File: src/rtl/fetch_unit_if.sv
// Instruction-memory handshake bundle between the fetch unit (master) and the
// instruction memory (slave).
interface fetch_unit_if #(
  parameter int PC_W   = 8,
  parameter int INST_W = 16
);
  logic              req;
  logic [PC_W-1:0]   addr;
  logic              ack;
  logic [INST_W-1:0] data;

  modport master (output req, output addr, input ack, input data);
  modport slave  (input req, input addr, output ack, output data);
endinterface

File: src/rtl/fetch_unit.sv
// Instruction fetch unit: IDLE/FETCH/HOLD/HALT sequencer with jump/branch PC update.
// Optional feature macro: FETCH_HALT_EN (retiring OP=4'hF parks the unit in HALT).
module fetch_unit #(
  parameter int PC_W   = 8,
  parameter int INST_W = 16
) (
  input  logic              clk,
  input  logic              rst_n,
  fetch_unit_if.master      imem,
  input  logic              stall,
  input  logic              jump,
  input  logic              branch,
  output logic [INST_W-1:0] inst,
  output logic [3:0]        op,
  output logic              inst_valid,
  output logic [PC_W-1:0]   pc,
  output logic              halted
);

  localparam logic [1:0] ST_IDLE  = 2'd0;
  localparam logic [1:0] ST_FETCH = 2'd1;
  localparam logic [1:0] ST_HOLD  = 2'd2;
  localparam logic [1:0] ST_HALT  = 2'd3;

  localparam logic [PC_W-1:0] PC_ONE = {{(PC_W-1){1'b0}}, 1'b1};

  logic [1:0]        state_r;
  logic [1:0]        state_nxt_s;
  logic [PC_W-1:0]   pc_r;
  logic [PC_W-1:0]   pc_nxt_s;
  logic [PC_W-1:0]   retire_pc_s;
  logic [INST_W-1:0] inst_r;
  logic [INST_W-1:0] inst_nxt_s;
  logic              valid_r;
  logic              valid_nxt_s;
  logic              req_r;
  logic              halt_op_s;

  function automatic logic [PC_W-1:0] sext_imm(input logic [7:0] imm);
    return PC_W'($signed(imm));
  endfunction

`ifdef FETCH_HALT_EN
  assign halt_op_s = (inst_r[15:12] == 4'hF);
`else
  assign halt_op_s = 1'b0;
`endif

  // Next-PC selection for a retiring instruction; jump outranks branch.
  always_comb begin
    if (jump) begin
      retire_pc_s = inst_r[PC_W-1:0];
    end else if (branch) begin
      retire_pc_s = pc_r + PC_ONE + sext_imm(inst_r[7:0]);
    end else begin
      retire_pc_s = pc_r + PC_ONE;
    end
  end

  // Sequencer next-state and datapath next values.
  always_comb begin
    state_nxt_s = state_r;
    pc_nxt_s    = pc_r;
    inst_nxt_s  = inst_r;
    valid_nxt_s = valid_r;
    case (state_r)
      ST_IDLE: begin
        state_nxt_s = ST_FETCH;
      end
      ST_FETCH: begin
        if (imem.ack) begin
          inst_nxt_s  = imem.data;
          valid_nxt_s = 1'b1;
          state_nxt_s = ST_HOLD;
        end else begin
          state_nxt_s = ST_FETCH;
        end
      end
      ST_HOLD: begin
        if (!stall) begin
          valid_nxt_s = 1'b0;
          // A halting instruction leaves the PC parked at its own address.
          if (halt_op_s) begin
            state_nxt_s = ST_HALT;
          end else begin
            pc_nxt_s    = retire_pc_s;
            state_nxt_s = ST_FETCH;
          end
        end else begin
          state_nxt_s = ST_HOLD;
        end
      end
      ST_HALT: begin
        state_nxt_s = ST_HALT;
      end
      default: begin
        state_nxt_s = ST_IDLE;
      end
    endcase
  end

  // State, datapath and registered request flag.
  always_ff @(posedge clk or negedge rst_n) begin
    if (!rst_n) begin
      state_r <= ST_IDLE;
      pc_r    <= {PC_W{1'b0}};
      inst_r  <= {INST_W{1'b0}};
      valid_r <= 1'b0;
      req_r   <= 1'b0;
    end else begin
      state_r <= state_nxt_s;
      pc_r    <= pc_nxt_s;
      inst_r  <= inst_nxt_s;
      valid_r <= valid_nxt_s;
      req_r   <= (state_nxt_s == ST_FETCH);
    end
  end

`ifdef FETCH_HALT_EN
  logic halted_r;

  // Registered halt indicator, mirrors entry into HALT.
  always_ff @(posedge clk or negedge rst_n) begin
    if (!rst_n) begin
      halted_r <= 1'b0;
    end else begin
      halted_r <= (state_nxt_s == ST_HALT);
    end
  end

  assign halted = halted_r;
`else
  assign halted = 1'b0;
`endif

  assign imem.req   = req_r;
  assign imem.addr  = pc_r;
  assign inst       = inst_r;
  assign op         = inst_r[15:12];
  assign inst_valid = valid_r;
  assign pc         = pc_r;

endmodule

File: src/flat_wrapper.sv
// flat-port wrapper written by rule: the top's interface ports become plain ports
module fetch_unit_flat 
#(
  parameter int PC_W   = 8,
  parameter int INST_W = 16
)
  (clk, rst_n, stall, jump, branch, inst, op, inst_valid, pc, halted, imem_req, imem_addr, imem_ack, imem_data);
  fetch_unit_if #(.PC_W(PC_W), .INST_W(INST_W)) imem_i ();
  input  logic clk;
  input  logic rst_n;
  input  logic stall;
  input  logic jump;
  input  logic branch;
  output logic [INST_W-1:0] inst;
  output logic [3:0] op;
  output logic inst_valid;
  output logic [PC_W-1:0] pc;
  output logic halted;
  output wire logic [$bits(imem_i.req)-1:0] imem_req;
  output wire logic [$bits(imem_i.addr)-1:0] imem_addr;
  input wire logic [$bits(imem_i.ack)-1:0] imem_ack;
  input wire logic [$bits(imem_i.data)-1:0] imem_data;
  assign imem_req = imem_i.req;
  assign imem_addr = imem_i.addr;
  assign imem_i.ack = imem_ack;
  assign imem_i.data = imem_data;
  fetch_unit #(.PC_W(PC_W), .INST_W(INST_W)) u_core (.clk(clk), .rst_n(rst_n), .imem(imem_i), .stall(stall), .jump(jump), .branch(branch), .inst(inst), .op(op), .inst_valid(inst_valid), .pc(pc), .halted(halted));
endmodule
File: config.mk
export PLATFORM = asap7
export DESIGN_NAME = fetch_unit_flat
export DESIGN_NICKNAME = d
export VERILOG_FILES = /design/src/rtl/fetch_unit_if.sv /design/src/rtl/fetch_unit.sv /design/src/flat_wrapper.sv
export SDC_FILE = /design/constraint.sdc
export NUM_CORES = 1
export LEC_CHECK = 0
export BUFFER_PORTS_ARGS = -buffer_cell BUFx2_ASAP7_75t_R
export CORE_MARGIN = 0.5
export CORE_UTILIZATION = 59
export CORNER = BC
export CTS_CLUSTER_SIZE = 10
export DETAILED_ROUTE_END_ITERATION = 16
export PLACE_DENSITY = 0.94
export SETUP_SLACK_MARGIN = 40.0
export SYNTH_ARGS = -nofsm -noshare
export SYNTH_HDL_FRONTEND = slang
export SYNTH_SLANG_ARGS = --single-unit
File: constraint.sdc
# times in ps, capacitances in fF
create_clock -name clk -period 740 [get_ports clk]
set_clock_uncertainty 15 [all_clocks]
set_input_delay 0 -clock clk [delete_from_list [all_inputs] [get_ports clk]]
set_output_delay 0 -clock clk [all_outputs]
set_load 5 [all_outputs]
# Word level (Yosys, flattened, before mapping)
# Index checks and enable logic that the tools add are counted.
# classes
n_addsub	2
n_eq_ne	6
muxes	8
n_bitwise	1
n_reduce_logical	5
# op_table
operator	n
2-to-1 mux 8 bit	2
adder 8 x 1 -> 8 bit, second input constant	1
adder 8 bit	1
one-hot mux 2 bit (4 select lines)	1
== test 2 x 1 -> 1 bit, second input constant	2
== test 2 bit, second input constant	2
2-to-1 mux 2 bit	2
inequality test 2 bit, second input constant	2
AND reduction 2 bit	2
AND reduction 3 bit	1
zero test 2 bit	1
2-to-1 mux 1 bit	2
one-hot mux 1 bit (2 select lines)	1
nonzero test 2 bit	1
NOT 1 bit	1
# word_totals
reg_bits	28
in_bits	22
out_inout_bits	39

# Depth between registers and ports, before layout
# Gate-level depths: netlist (run 1).
# depth
word_depth	4
mapped_depth	12
depth_no_buf	11

# Least setup slack after synthesis (run 1)
# OpenSTA, ideal clock, no wires.
# synth_path
path_type	register to register
from	register u_core.pc_r[0], in the netlist u_core.imem.addr[0]
to	register u_core.pc_r[5], in the netlist u_core.imem.addr[5]
setup_time_ps	14.9
t_arrival_ps	311.5
t_required_ps	710.1
slack_ps	398.5
path_stages_with_launch	12
synth_period_minus_slack_ps	341.5
path_cell_list	DFFASRHQNx1 BUFx6f XNOR2x2 FAx1 FAx1 OA31x2 OA21x2 OA21x2 OA31x2 OR3x1 XOR2x2 AO221x1
# synth_between
elab_chain_len	4
# synth_lines
item	line	text
from (decl)	fetch_unit.sv:29	logic [PC_W-1:0] pc_r;
from (signal assigned)	fetch_unit.sv:106	pc_r <= {PC_W{1'b0}};
from (signal assigned)	fetch_unit.sv:112	pc_r <= pc_nxt_s;
adder 8 x 1 -> 8 bit *	fetch_unit.sv:54, fetch_unit.sv:56	
adder 8 bit	fetch_unit.sv:54	retire_pc_s = pc_r + PC_ONE + sext_imm(inst_r[7:0]);
2-to-1 mux 8 bit *	fetch_unit.sv:53	end else if (branch) begin
2-to-1 mux 8 bit *	fetch_unit.sv:51	if (jump) begin
# Every way passes the cells marked *; elsewhere a longest branch is shown, timed or not.
# A chain may end at the register's enable or synchronous reset.

# Final worst setup path (run 1)
# Ends and elaborated chain as after synthesis.

==> results of run 1 <==
-- routing by layer --
metal / track usage (%) / vias up
M1: - / 1048
M2: 37.7 / 1550
M3: 36.6 / 396
M4: 4.80 / 56
M5: 3.36 / 0
M6: 0 / 0
M7: 0 / -
-- flip-flops by register name (all words and copies together) (netlist names) --
name               cells
u_core.imem.addr       8
u_core.imem.req        1
u_core.inst           16
u_core.inst_valid      1
u_core.state_r         2
-- power by group through the flow --
stage | clock network [uW] | logic (uW) | registers, uW
detailed placement | 0 | 6.82 | 32.7
CTS | 29.5 | 12.1 | 31.6
global placement | 0 | 6.76 | 32.7
global route | 30.7 | 13.4 | 31.6
finish | 29.9 | 13.0 | 31.6
floorplan | 0 | 2.98 | 32.7
-- layout make-up --
cell class,instances,share of cell area [%]
Sequential cell,28,25.2
Multi-Input combinational cell,156,42.3
Tie cell,29,3.01
Inverter,32,3.33
Timing Repair Buffer,124,21.5
Tap cell,54,3.74
Clock buffer,4,0.935
-- cell families (layout without fill, tap and decap cells) --
| kind of cell | after synthesis | after routing |
|---|---|---|
| compound gates | 74 | 74 |
| xor+xnor | 9 | 9 |
| fa+ha+maj | 2 | 2 |
| buf+inv | 57 | 160 |
| flops | 28 | 28 |
| other cells | 2 | 29 |
| simple gates | 71 | 71 |
-- cell usage after synthesis (all sizes together), types with 5 or more instances --
library cell / instances
AO21: 26
OA31: 6
OA21: 10
OAI21: 10
OR3: 13
AO31: 6
DFFASRHQN: 28
INV: 32
AND3: 14
OR4: 5
XNOR2: 7
AND2: 23
BUF: 25
NAND2: 7
-- per-stage QoR --
| step | util [%] | cell area [um^2] |
|---|---|---|
| 6_report | 79.2 | 42.1 |
| 5_1_grt | 79.2 | 42.1 |
| 4_1_cts | 79.1 | 42.0 |
| 3_5_place_dp | 69.5 | 37.0 |
| 3_3_place_gp | 69.5 | 37.0 |
| 2_1_floorplan | - | 33.2 |
-- worst min-delay path, delay by kind of cell --
family	cells	cell delay (ps)
buffers and inverters	4	47
and+or+nand+nor	2	24
-- worst max-delay path by stage --
stage                                         start                              end
finish              u_core.imem.addr[0]$_DFFE_PN0P_  u_core.imem.addr[5]$_DFFE_PN0P_
CTS                 u_core.imem.addr[0]$_DFFE_PN0P_  u_core.imem.addr[5]$_DFFE_PN0P_
floorplan           u_core.imem.addr[0]$_DFFE_PN0P_  u_core.imem.addr[5]$_DFFE_PN0P_
global route        u_core.imem.addr[0]$_DFFE_PN0P_  u_core.imem.addr[5]$_DFFE_PN0P_
detailed placement  u_core.imem.addr[0]$_DFFE_PN0P_  u_core.imem.addr[5]$_DFFE_PN0P_
global placement    u_core.imem.addr[0]$_DFFE_PN0P_  u_core.imem.addr[5]$_DFFE_PN0P_
-- timing repair --
item,4_1_cts,5_1_grt
hold buffers,64,1
endpoints found under the hold margin,56,2
setup endpoints to repair,0,0
==> impl_results.md, run 1 <==
* Fillers at 181
* Reg power frac at 42.4%
* Core area at 53.1 um^2
* Dominant cell type by area after synthesis: DFFASRHQNx1
* Crit-path cells: XNOR2x2 -> FAx1 -> FAx1 -> OA31x2 -> OA21x2 -> OA21x2 -> OA31x2 -> OR3x1 -> XOR2x2 -> AO221x1
* Worst flop-to-flop path startpoint: u_core.imem.addr[0]$_DFFE_PN0P_
* Crit path DAT at 395 ps
* Final WS setup at 357 ps
* Final wirelength at 928 um
* Die ar. at 70.0 um^2
* Complex-gate fraction of the synthesized area at 29.5%
* Synth Register Bits at 28
* Largest family of logic cells by synthesized area: compound AO/OA/AOI/OAI gates
* Clock buffer depth at 2
* Num ports at 61
* Min-Delay Path Class: input pin to flip-flop
* Die height at 8.37 um
* Detail Route Antenna Nets at 0
* Diode count at 0
* Sw Share at 33.2%
* Endpoint, Worst Hold: u_core.state_r[0]$_DFF_PN0_
* Reg clk slew, reported paths at 36 ps
* Psw at 24.8 uW
* Slowest cell on crit path: DFFASRHQNx1
* Ys async rst share at 100%
* Top post-synthesis cells by area: DFFASRHQNx1, AO21x1, AND2x2, BUFx2, AO31x2
* Int Power at 49.8 uW
* Netlist cell types at 37
* Hold Crit Depth at 6
* Commonest cells after routing, fill and taps aside: BUFx2, INVx1, DFFASRHQNx1, TIEHIx1, AO21x1
* Sequential area share after synthesis at 33.1%
* Max-cap violations at 0
* Placed cells at 358
* WL M4 at 161 um
* Commonest non-fill, non-tap cell in the layout: BUFx2
* Post-detail-place hpwl at 485 um
* Final #Nets at 398
* Total power at 74.6 uW
* Share of the synthesized area in the top cell type at 33.1%
* DR WL M3 at 478 um
* GP Congestion at 0.606
* Lkg Pwr at 0.0254 uW
* Synth Flop Type: DFFASRHQNx1
* TritonCTS clock tree: built
* Port bufs at 59
* Via count at 3050
* DR top layer: M5
* Cell count after synthesis at 243
* Global Route Usage Sum at 17.0%
* Top delay family on crit path: compound AO/OA/AOI/OAI gates
* Xor/xnor share of the synthesized area at 4.55%
* Num CTS Buffers at 3
* Pwr/cell area at 1770 mW/mm^2
* 1st-iter DRT viols at 94
* Final period utilization at 51.8%
* CTS Sinks at 28
* WHS at 0.654 ps
* Fmax achieved at 2.61 GHz
* Mean Syn Cell Area at 0.132 um^2
* Slew @ Worst Pin at 94.0 ps
* Fin crit period at 383 ps
* Initial Util at 60.3%
* Postcts setup bufs at 0
* Reg area at 10.6 um^2
* RSZ-0062 raised after global routing: false
* FF-to-FF path depth at 10
* Number of cell rows at 27
* First-pass GRT wire length at 1.43 mm
* Critical R2R Capture: u_core.imem.addr[5]$_DFFE_PN0P_
* Grt total ovfl at 0
* CP max FO at 11
* Slew headroom at 70.6%
* Vias in the first global route at 2777
* Max incr delay on CP at 78 ps
* Layout cell share with drive strength beyond 1 at 52.8%
* Final setup viols at 0
* Status: completed
* Synthesis Warnings at 1
* Simple-gate area share of the yosys netlist at 20.3%
* Critical path class: flip-flop to flip-flop
* Final hold viol count at 0
* Area of the mapped netlist at 32.0 um^2
* DP Worst Slack at 374 ps
* WP data required at 752 ps
* CP Capture Type: flip-flop
* Register-to-register setup slack at 357 ps
* Slew Viols, Final at 0
* Layout area overhead at 31.4%
* Maximum vdd drop at 0.720 mV
* Setup tns final at 0 ps
* CP Buf/Inv Count at 0
* Power share of the clock group at 40.1%
* Area occupied by multi-input gates at 17.8 um^2
* H-tree levels at 1
* CTS root buf: BUFx2
* Non-Filler Instances at 427
* Largest net degree at the start of global routing at 29
* Avg Vias per Cell at 7.14
* Die X-Extent at 8.37 um
* Initial DRT Pass Iterations at 4
* Adder and majority cell fraction of the synthesized area at 1.27%
* Min-delay src: stall
* Worst skew pair latency at 39 ps
* Stages on worst setup path at 10
* Mean routed wirelength per cell at 2.17 um
* Comb pwr share at 17.4%
* DRT M2 WL at 259 um
* DRC Markers at 0
* PostCTS Resize Cnt at 0
* Setup crit start kind: flip-flop
Power figures use the tool's default switching activity.
==> run 2, diff against run 1 <==
--- a/config.mk
+++ b/config.mk
@@ -7,11 +7,11 @@
 export LEC_CHECK = 0
 export BUFFER_PORTS_ARGS = -buffer_cell BUFx2_ASAP7_75t_R
 export CORE_MARGIN = 0.5
-export CORE_UTILIZATION = 59
+export CORE_UTILIZATION = 50
 export CORNER = BC
 export CTS_CLUSTER_SIZE = 10
 export DETAILED_ROUTE_END_ITERATION = 16
-export PLACE_DENSITY = 0.94
+export PLACE_DENSITY = 0.86
 export SETUP_SLACK_MARGIN = 40.0
 export SYNTH_ARGS = -nofsm -noshare
 export SYNTH_HDL_FRONTEND = slang
==> constraint.sdc (replaced) <==
# times in ps, capacitances in fF
create_clock -name clk -period 320 [get_ports clk]
set_clock_uncertainty 15 [all_clocks]
set_input_delay 0 -clock clk [delete_from_list [all_inputs] [get_ports clk]]
set_output_delay 0 -clock clk [all_outputs]
set_load 5 [all_outputs]
==> impl_results.md, run 2 (synthesis gave the netlist of run 1 again) <==
* Status: finished with violations (was completed)
* Failing checks: negative hold slack, negative setup slack
* Commonest cells after routing, fill and taps aside: BUFx2, INVx1, DFFASRHQNx1, TIEHIx1, AO21x1 (unchanged)
* Slew Viols, Final at 0 (unchanged)
* Via count at 2911 (was 3050)
* Post-detail-place hpwl at 490 um (was 485 um)
* Placed cell area at 37.7 um^2 (was 37.0 um^2)
* GP Congestion at 0.568 (was 0.606)
* Clock buffer depth at 2 (unchanged)
* WHS at -3.10 ps (was 0.654 ps)
* Worst skew pair latency at 41 ps (was 39 ps)
* CP max FO at 7 (was 11)
* Port bufs at 59 (unchanged)
* Layout cell share with drive strength beyond 1 at 54.2% (was 52.8%)
* Min-Delay Path Class: input pin to asynchronous set/reset pin (was input pin to flip-flop)
* Reg power frac at 46.4% (was 42.4%)
* Avg Vias per Cell at 6.62 (was 7.14)
* Psw at 56.8 uW (was 24.8 uW)
* Crit path DAT at 335 ps (was 395 ps)
* Die height at 9.00 um (was 8.37 um)
* Sw Share at 36.0% (was 33.2%)
* Post-route cell area at 43.0 um^2 (was 42.1 um^2)
* Max incr delay on CP at 53 ps (was 78 ps)
* Comb pwr share at 18.4% (was 17.4%)
* Commonest non-fill, non-tap cell in the layout: BUFx2 (unchanged)
* WP data required at 331 ps (was 752 ps)
* Largest net degree at the start of global routing at 29 (unchanged)
* Diode count at 0 (unchanged)
* Pwr/cell area at 3670 mW/mm^2 (was 1770 mW/mm^2)
* Num CTS Buffers at 3 (unchanged)
* Top delay family on crit path: compound AO/OA/AOI/OAI gates (unchanged)
* Final period utilization at 101% (was 51.8%)
* Lkg Pwr at 0.0270 uW (was 0.0254 uW)
* TritonCTS clock tree: built (unchanged)
* Number of cell rows at 29 (was 27)
* Initial DRT Pass Iterations at 3 (was 4)
* CTS Sinks at 28 (unchanged)
* DP Worst Slack at -9.35 ps (was 374 ps)
* Int Power at 101 uW (was 49.8 uW)
* Die ar. at 81.1 um^2 (was 70.0 um^2)
* Grt total ovfl at 0 (unchanged)
* Setup crit start kind: flip-flop (unchanged)
* Final #Nets at 408 (was 398)
* Fin crit period at 323 ps (was 383 ps)
* CP Capture Type: flip-flop (unchanged)
* H-tree levels at 1 (unchanged)
* Reg clk slew, reported paths at 38 ps (was 36 ps)
* First-pass GRT wire length at 1.28 mm (was 1.43 mm)
* Final wirelength at 806 um (was 928 um)
* 1st-iter DRT viols at 60 (was 94)
* CP most frequent cell: FAx1
* Vias in the first global route at 2760 (was 2777)
* Mean routed wirelength per cell at 1.83 um (was 2.17 um)
* Num ports at 61 (unchanged)
* Power share of the clock group at 35.2% (was 40.1%)
* Fmax achieved at 3.09 GHz (was 2.61 GHz)
* Final WS setup at -3.46 ps (was 357 ps)
* Total power at 158 uW (was 74.6 uW)
* RSZ-0062 raised after global routing: true (was false)
* Core area at 62.2 um^2 (was 53.1 um^2)
* CTS root buf: BUFx2 (unchanged)
* Max reg flops at 16 (unchanged)
* Final setup viols at 1 (was 0)
* Slew headroom at 70.0% (was 70.6%)
* Critical path class: flip-flop to flip-flop (unchanged)
* Die X-Extent at 9.00 um (was 8.37 um)
* Global Route Usage Sum at 12.7% (was 17.0%)
* Final hold viol count at 9 (was 0)
* CP Buf/Inv Count at 1 (was 0)
* Maximum vdd drop at 1.88 mV (was 0.720 mV)
* Max-cap violations at 0 (unchanged)
* Slew @ Worst Pin at 96.0 ps (was 94.0 ps)
* Layout area overhead at 34.4% (was 31.4%)
* Initial Util at 51.5% (was 60.3%)
* Setup tns final at -3.46 ps (was 0 ps)
* Slowest cell on crit path: DFFASRHQNx1 (unchanged)
* Crit-path cells: XNOR2x2 -> FAx1 -> FAx1 -> BUFx3 -> OR2x2 -> OA222x2 -> OA21x2 -> OA31x2 -> OR3x1 -> XOR2x2 -> AO221x1 (was XNOR2x2 -> FAx1 -> FAx1 -> OA31x2 -> OA21x2 -> OA21x2 -> OA31x2 -> OR3x1 -> XOR2x2 -> AO221x1)
* Detail Route Antenna Nets at 0 (unchanged)
* DRC Markers at 0 (unchanged)
[run 2: cell count changes in the layout (fill, tap and decap cells not counted)]
cell,change
BUFx2,-1
BUFx3,+10
BUFx6f,+1
BUFx8,-1
NAND2x1,-1
NAND2x2,+1
[run 2: through the flow]
stage | utilization (%) | instances | hold slack (ps)
global route | 69.2 | 440 | 1.25
floorplan | - | 270 | -31.9
finish | 69.2 | 440 | -3.10
CTS | 69.1 | 439 | 0.851
global placement | 60.6 | 368 | 2.64
detailed placement | 60.6 | 368 | 2.98
[run 2: path summary, 6_finish.rpt]
check                                                     start                         endpoint  slack [ps]  depth (start not counted)
worst max-delay path            u_core.imem.addr[0]$_DFFE_PN0P_  u_core.imem.addr[5]$_DFFE_PN0P_          -3                         11
worst min-delay path                                      rst_n       u_core.inst[9]$_DFFE_PN0P_          -3                          5
worst max register to register  u_core.imem.addr[0]$_DFFE_PN0P_  u_core.imem.addr[5]$_DFFE_PN0P_          -3                         11
worst min register to register    u_core.inst_valid$_DFFE_PN0P_    u_core.inst_valid$_DFFE_PN0P_          35                          2
max in group asynchronous                                 rst_n  u_core.imem.addr[3]$_DFFE_PN0P_         265                          5
min in group clk                                           jump  u_core.imem.addr[2]$_DFFE_PN0P_          -2                          5
[run 2: metal layers]
| metal | part of all wire, % | global-route usage (%) | wire length [um] |
|---|---|---|---|
| M7 | 0 | 0 | 0 |
| M6 | 0 | 0 | 0 |
| M5 | 2.2 | 1.91 | 18 |
| M4 | 11 | 2.98 | 91 |
| M3 | 53 | 27.8 | 425 |
| M2 | 34 | 28.5 | 272 |
[run 2: final cells by class]
class | count | area, um^2
Fill cell | 260 | 19.1
Multi-Input combinational cell | 156 | 17.9
Sequential cell | 28 | 10.6
Timing Repair Buffer | 134 | 9.99
Tap cell | 58 | 1.69
Inverter | 32 | 1.40
Tie cell | 29 | 1.27
Clock buffer | 3 | 0.219
[run 2: what timing repair did]
action	4_1_cts	5_1_grt
hold buffers	64	0
resized for setup	1	0
gates cloned	0	0
endpoints found under the hold margin	56	0
setup endpoints to repair	2	3
setup buffers	4	1
pin swaps	3	3
[run 2: worst reg2reg max path, stage by stage (launching register included)]
cell         delay [ps]
DFFASRHQNx1          53
XNOR2x2              32
FAx1                 26
FAx1                 20
BUFx3                22
OR2x2                18
OA222x2              24
OA21x2               21
OA31x2               17
OR3x1                22
XOR2x2               24
AO221x1              17
[run 2: power by group through the flow]
stage                     sequential, uW  combinational (uW)  clock (uW)
after floorplan                     75.7                6.88           0
after global placement              75.7                15.7           0
after detailed placement            75.7                15.7           0
after CTS                           73.2                28.0        53.2
after global routing                73.2                30.4        56.8
final                               73.2                29.1        55.5
==> run 3, diff against run 2 <==
--- a/config.mk
+++ b/config.mk
@@ -7,11 +7,11 @@
 export LEC_CHECK = 0
 export BUFFER_PORTS_ARGS = -buffer_cell BUFx2_ASAP7_75t_R
 export CORE_MARGIN = 0.5
-export CORE_UTILIZATION = 50
+export CORE_UTILIZATION = 40
 export CORNER = BC
 export CTS_CLUSTER_SIZE = 10
 export DETAILED_ROUTE_END_ITERATION = 16
-export PLACE_DENSITY = 0.86
+export PLACE_DENSITY = 0.73
 export SETUP_SLACK_MARGIN = 40.0
 export SYNTH_ARGS = -nofsm -noshare
 export SYNTH_HDL_FRONTEND = slang
==> impl_results.md, run 3 (synthesis gave the netlist of run 1 again) <==
* CP max FO at 6 (was 7)
* Diode count at 0 (unchanged)
* Vias in the first global route at 2653 (was 2760)
* Num CTS Buffers at 3 (unchanged)
* Worst skew pair latency at 40 ps (was 41 ps)
* Reg clk slew, reported paths at 37 ps (was 38 ps)
* Slew @ Worst Pin at 92.4 ps (was 96.0 ps)
* Register-to-register setup slack at -3 ps (about the same)
* Initial DRT Pass Iterations at 4 (was 3)
* Layout cell share with drive strength beyond 1 at 55.1% (was 54.2%)
* Fillers at 390 (was 260)
* Setup crit start kind: flip-flop (unchanged)
* Commonest cells after routing, fill and taps aside: BUFx2, INVx1, DFFASRHQNx1, TIEHIx1, AO21x1 (unchanged)
* Crit path DAT at 335 ps (about the same)
* TritonCTS clock tree: built (unchanged)
* Worst flop-to-flop path startpoint: u_core.imem.addr[0]$_DFFE_PN0P_ (unchanged)
* CP Launch Point: u_core.imem.addr[0]$_DFFE_PN0P_ (unchanged)
* Fmax achieved at 3.09 GHz (about the same)
* Detail Route Antenna Nets at 0 (unchanged)
* DRT M2 WL at 261 um (was 272 um)
* Port bufs at 59 (unchanged)
* CTS root buf: BUFx2 (unchanged)
* WHS at 0.824 ps (was -3.10 ps)
* H-tree levels at 1 (unchanged)
* Die height at 9.95 um (was 9.00 um)
* Status: finished with violations (unchanged)
* Critical path class: flip-flop to flip-flop (unchanged)
* Min-Delay Path Class: input pin to flip-flop (was input pin to asynchronous set/reset pin)
* Placed cells at 375 (was 368)
* Slew Viols, Final at 0 (unchanged)
* Final #Nets at 417 (was 408)
* Global Route Usage Sum at 9.76% (was 12.7%)
* WP data required at 332 ps (was 331 ps)
* Final setup viols at 1 (unchanged)
* Avg Vias per Cell at 6.23 (was 6.62)
* Largest net degree at the start of global routing at 29 (unchanged)
* Initial Util at 41.9% (was 51.5%)
* Core area at 76.5 um^2 (was 62.2 um^2)
* Number of cell rows at 32 (was 29)
* Min-delay src: imem_data[3]
* Lkg Pwr at 0.0278 uW (was 0.0270 uW)
* First-pass GRT wire length at 1.22 mm (was 1.28 mm)
* Slew headroom at 71.1% (was 70.0%)
* Clock buffer depth at 2 (unchanged)
* Grt total ovfl at 0 (unchanged)
* Slowest cell on crit path: DFFASRHQNx1 (unchanged)
* Pwr/cell area at 3920 mW/mm^2 (was 3670 mW/mm^2)
* Max reg flops at 16 (unchanged)
* Via count at 2840 (was 2911)
* RSZ-0062 raised after global routing: true (unchanged)
* Die X-Extent at 9.95 um (was 9.00 um)
* Max incr delay on CP at 52 ps (was 53 ps)
* Final hold viol count at 0 (was 9)
* CP endpoint: u_core.imem.addr[5]$_DFFE_PN0P_ (unchanged)
* Non-Filler Instances at 456 (was 440)
* Fin crit period at 323 ps (about the same)
* GP Congestion at 0.590 (was 0.568)
* Final WS setup at -3.26 ps (was -3.46 ps)
* CP most frequent cell: FAx1 (unchanged)
* 1st-iter DRT viols at 42 (was 60)
* FF-to-FF path depth at 11 (unchanged)
* Failing checks: negative setup slack (was negative hold slack, negative setup slack)
* Num ports at 61 (unchanged)
* CTS Sinks at 28 (unchanged)
* Final period utilization at 101% (about the same)
* Maximum vdd drop at 1.75 mV (was 1.88 mV)
* DR WL M3 at 396 um (was 425 um)
* Post-detail-place hpwl at 504 um (was 490 um)
* Layout area overhead at 37.5% (was 34.4%)
* Max-cap violations at 0 (unchanged)
* Commonest non-fill, non-tap cell in the layout: BUFx2 (unchanged)
* Die ar. at 99.0 um^2 (was 81.1 um^2)
* Crit-path cells: XNOR2x2 -> FAx1 -> FAx1 -> BUFx3 -> OR2x2 -> OA222x2 -> OA21x2 -> OA31x2 -> OR3x1 -> XOR2x2 -> AO221x1 (unchanged)
* CP Capture Type: flip-flop (unchanged)
* Critical R2R Capture: u_core.imem.addr[5]$_DFFE_PN0P_ (unchanged)
* Mean routed wirelength per cell at 1.70 um (was 1.83 um)
* WL M4 at 89 um (was 91 um)
* DRC Markers at 0 (unchanged)
* Final wirelength at 773 um (was 806 um)
* Total power at 173 uW (was 158 uW)
-- run 3: power by group --
group	switching (uW)	internal, uW
combinational	14.3	15.5
sequential	0	73.2
clock	42.6	27.1
-- run 3: cell type report --
type / count / area, um^2 / area share [%]
tie cells: 29 / 1.27 / 2.88
flip-flops and latches: 28 / 10.6 / 24.1
clock buffers: 4 / 0.394 / 0.894
well taps: 64 / 1.87 / 4.24
repair buffers: 143 / 10.7 / 24.3
multi-input cells: 156 / 17.8 / 40.4
inverters: 32 / 1.40 / 3.18
-- run 3: per-layer routing --
metal / track usage, % / share of wire [%]
M2: 21.7 / 34
M7: 0 / 0
M6: 0 / 0
M4: 2.32 / 12
M5: 2.54 / 3.2
M3: 20.7 / 51
-- run 3: repair_timing --
action,4_1_cts,5_1_grt
resized for setup,1,0
setup endpoints to repair,2,2
endpoints found under the hold margin,56,1
hold buffers,69,1
pin swaps,6,4
setup buffers,5,2
-- run 3: worst max-delay path, delay by kind of cell, from the launching register on --
kind / cells / cell delay (ps)
compound gates: 4 / 81
xor+xnor: 2 / 55
flops: 1 / 52
fa+ha+maj: 2 / 47
simple gates: 2 / 38
buf+inv: 1 / 21
-- run 3: worst min path at each step --
stage / slack (ps) / endpoint / depth (start not counted)
final: 0.8 / u_core.inst[3]$_DFFE_PN0P_ / 6
after global routing: 0.003 / u_core.inst[9]$_DFFE_PN0P_ / 6
after CTS: 0.009 / u_core.inst[11]$_DFFE_PN0P_ / 6
after detailed placement: 3 / u_core.inst[8]$_DFFE_PN0P_ / 1
after global placement: 3 / u_core.inst[8]$_DFFE_PN0P_ / 1
after floorplan: -32 / u_core.imem.addr[0]$_DFFE_PN0P_ / 0
-- run 3: per-stage QoR --
stage / setup TNS [ps] / utilization [%] / setup slack (ps) / cell area [um^2]
global route: -9.02 / 57.5 / -9.02 / 44.0
CTS: -1.61 / 57.2 / -1.61 / 43.8
global placement: 0 / 49.5 / 4.15 / 37.9
detailed placement: -0.00944 / 49.5 / -0.00944 / 37.9
floorplan: -18.1 / - / -13.3 / 33.2
finish: -3.26 / 57.5 / -3.26 / 44.0
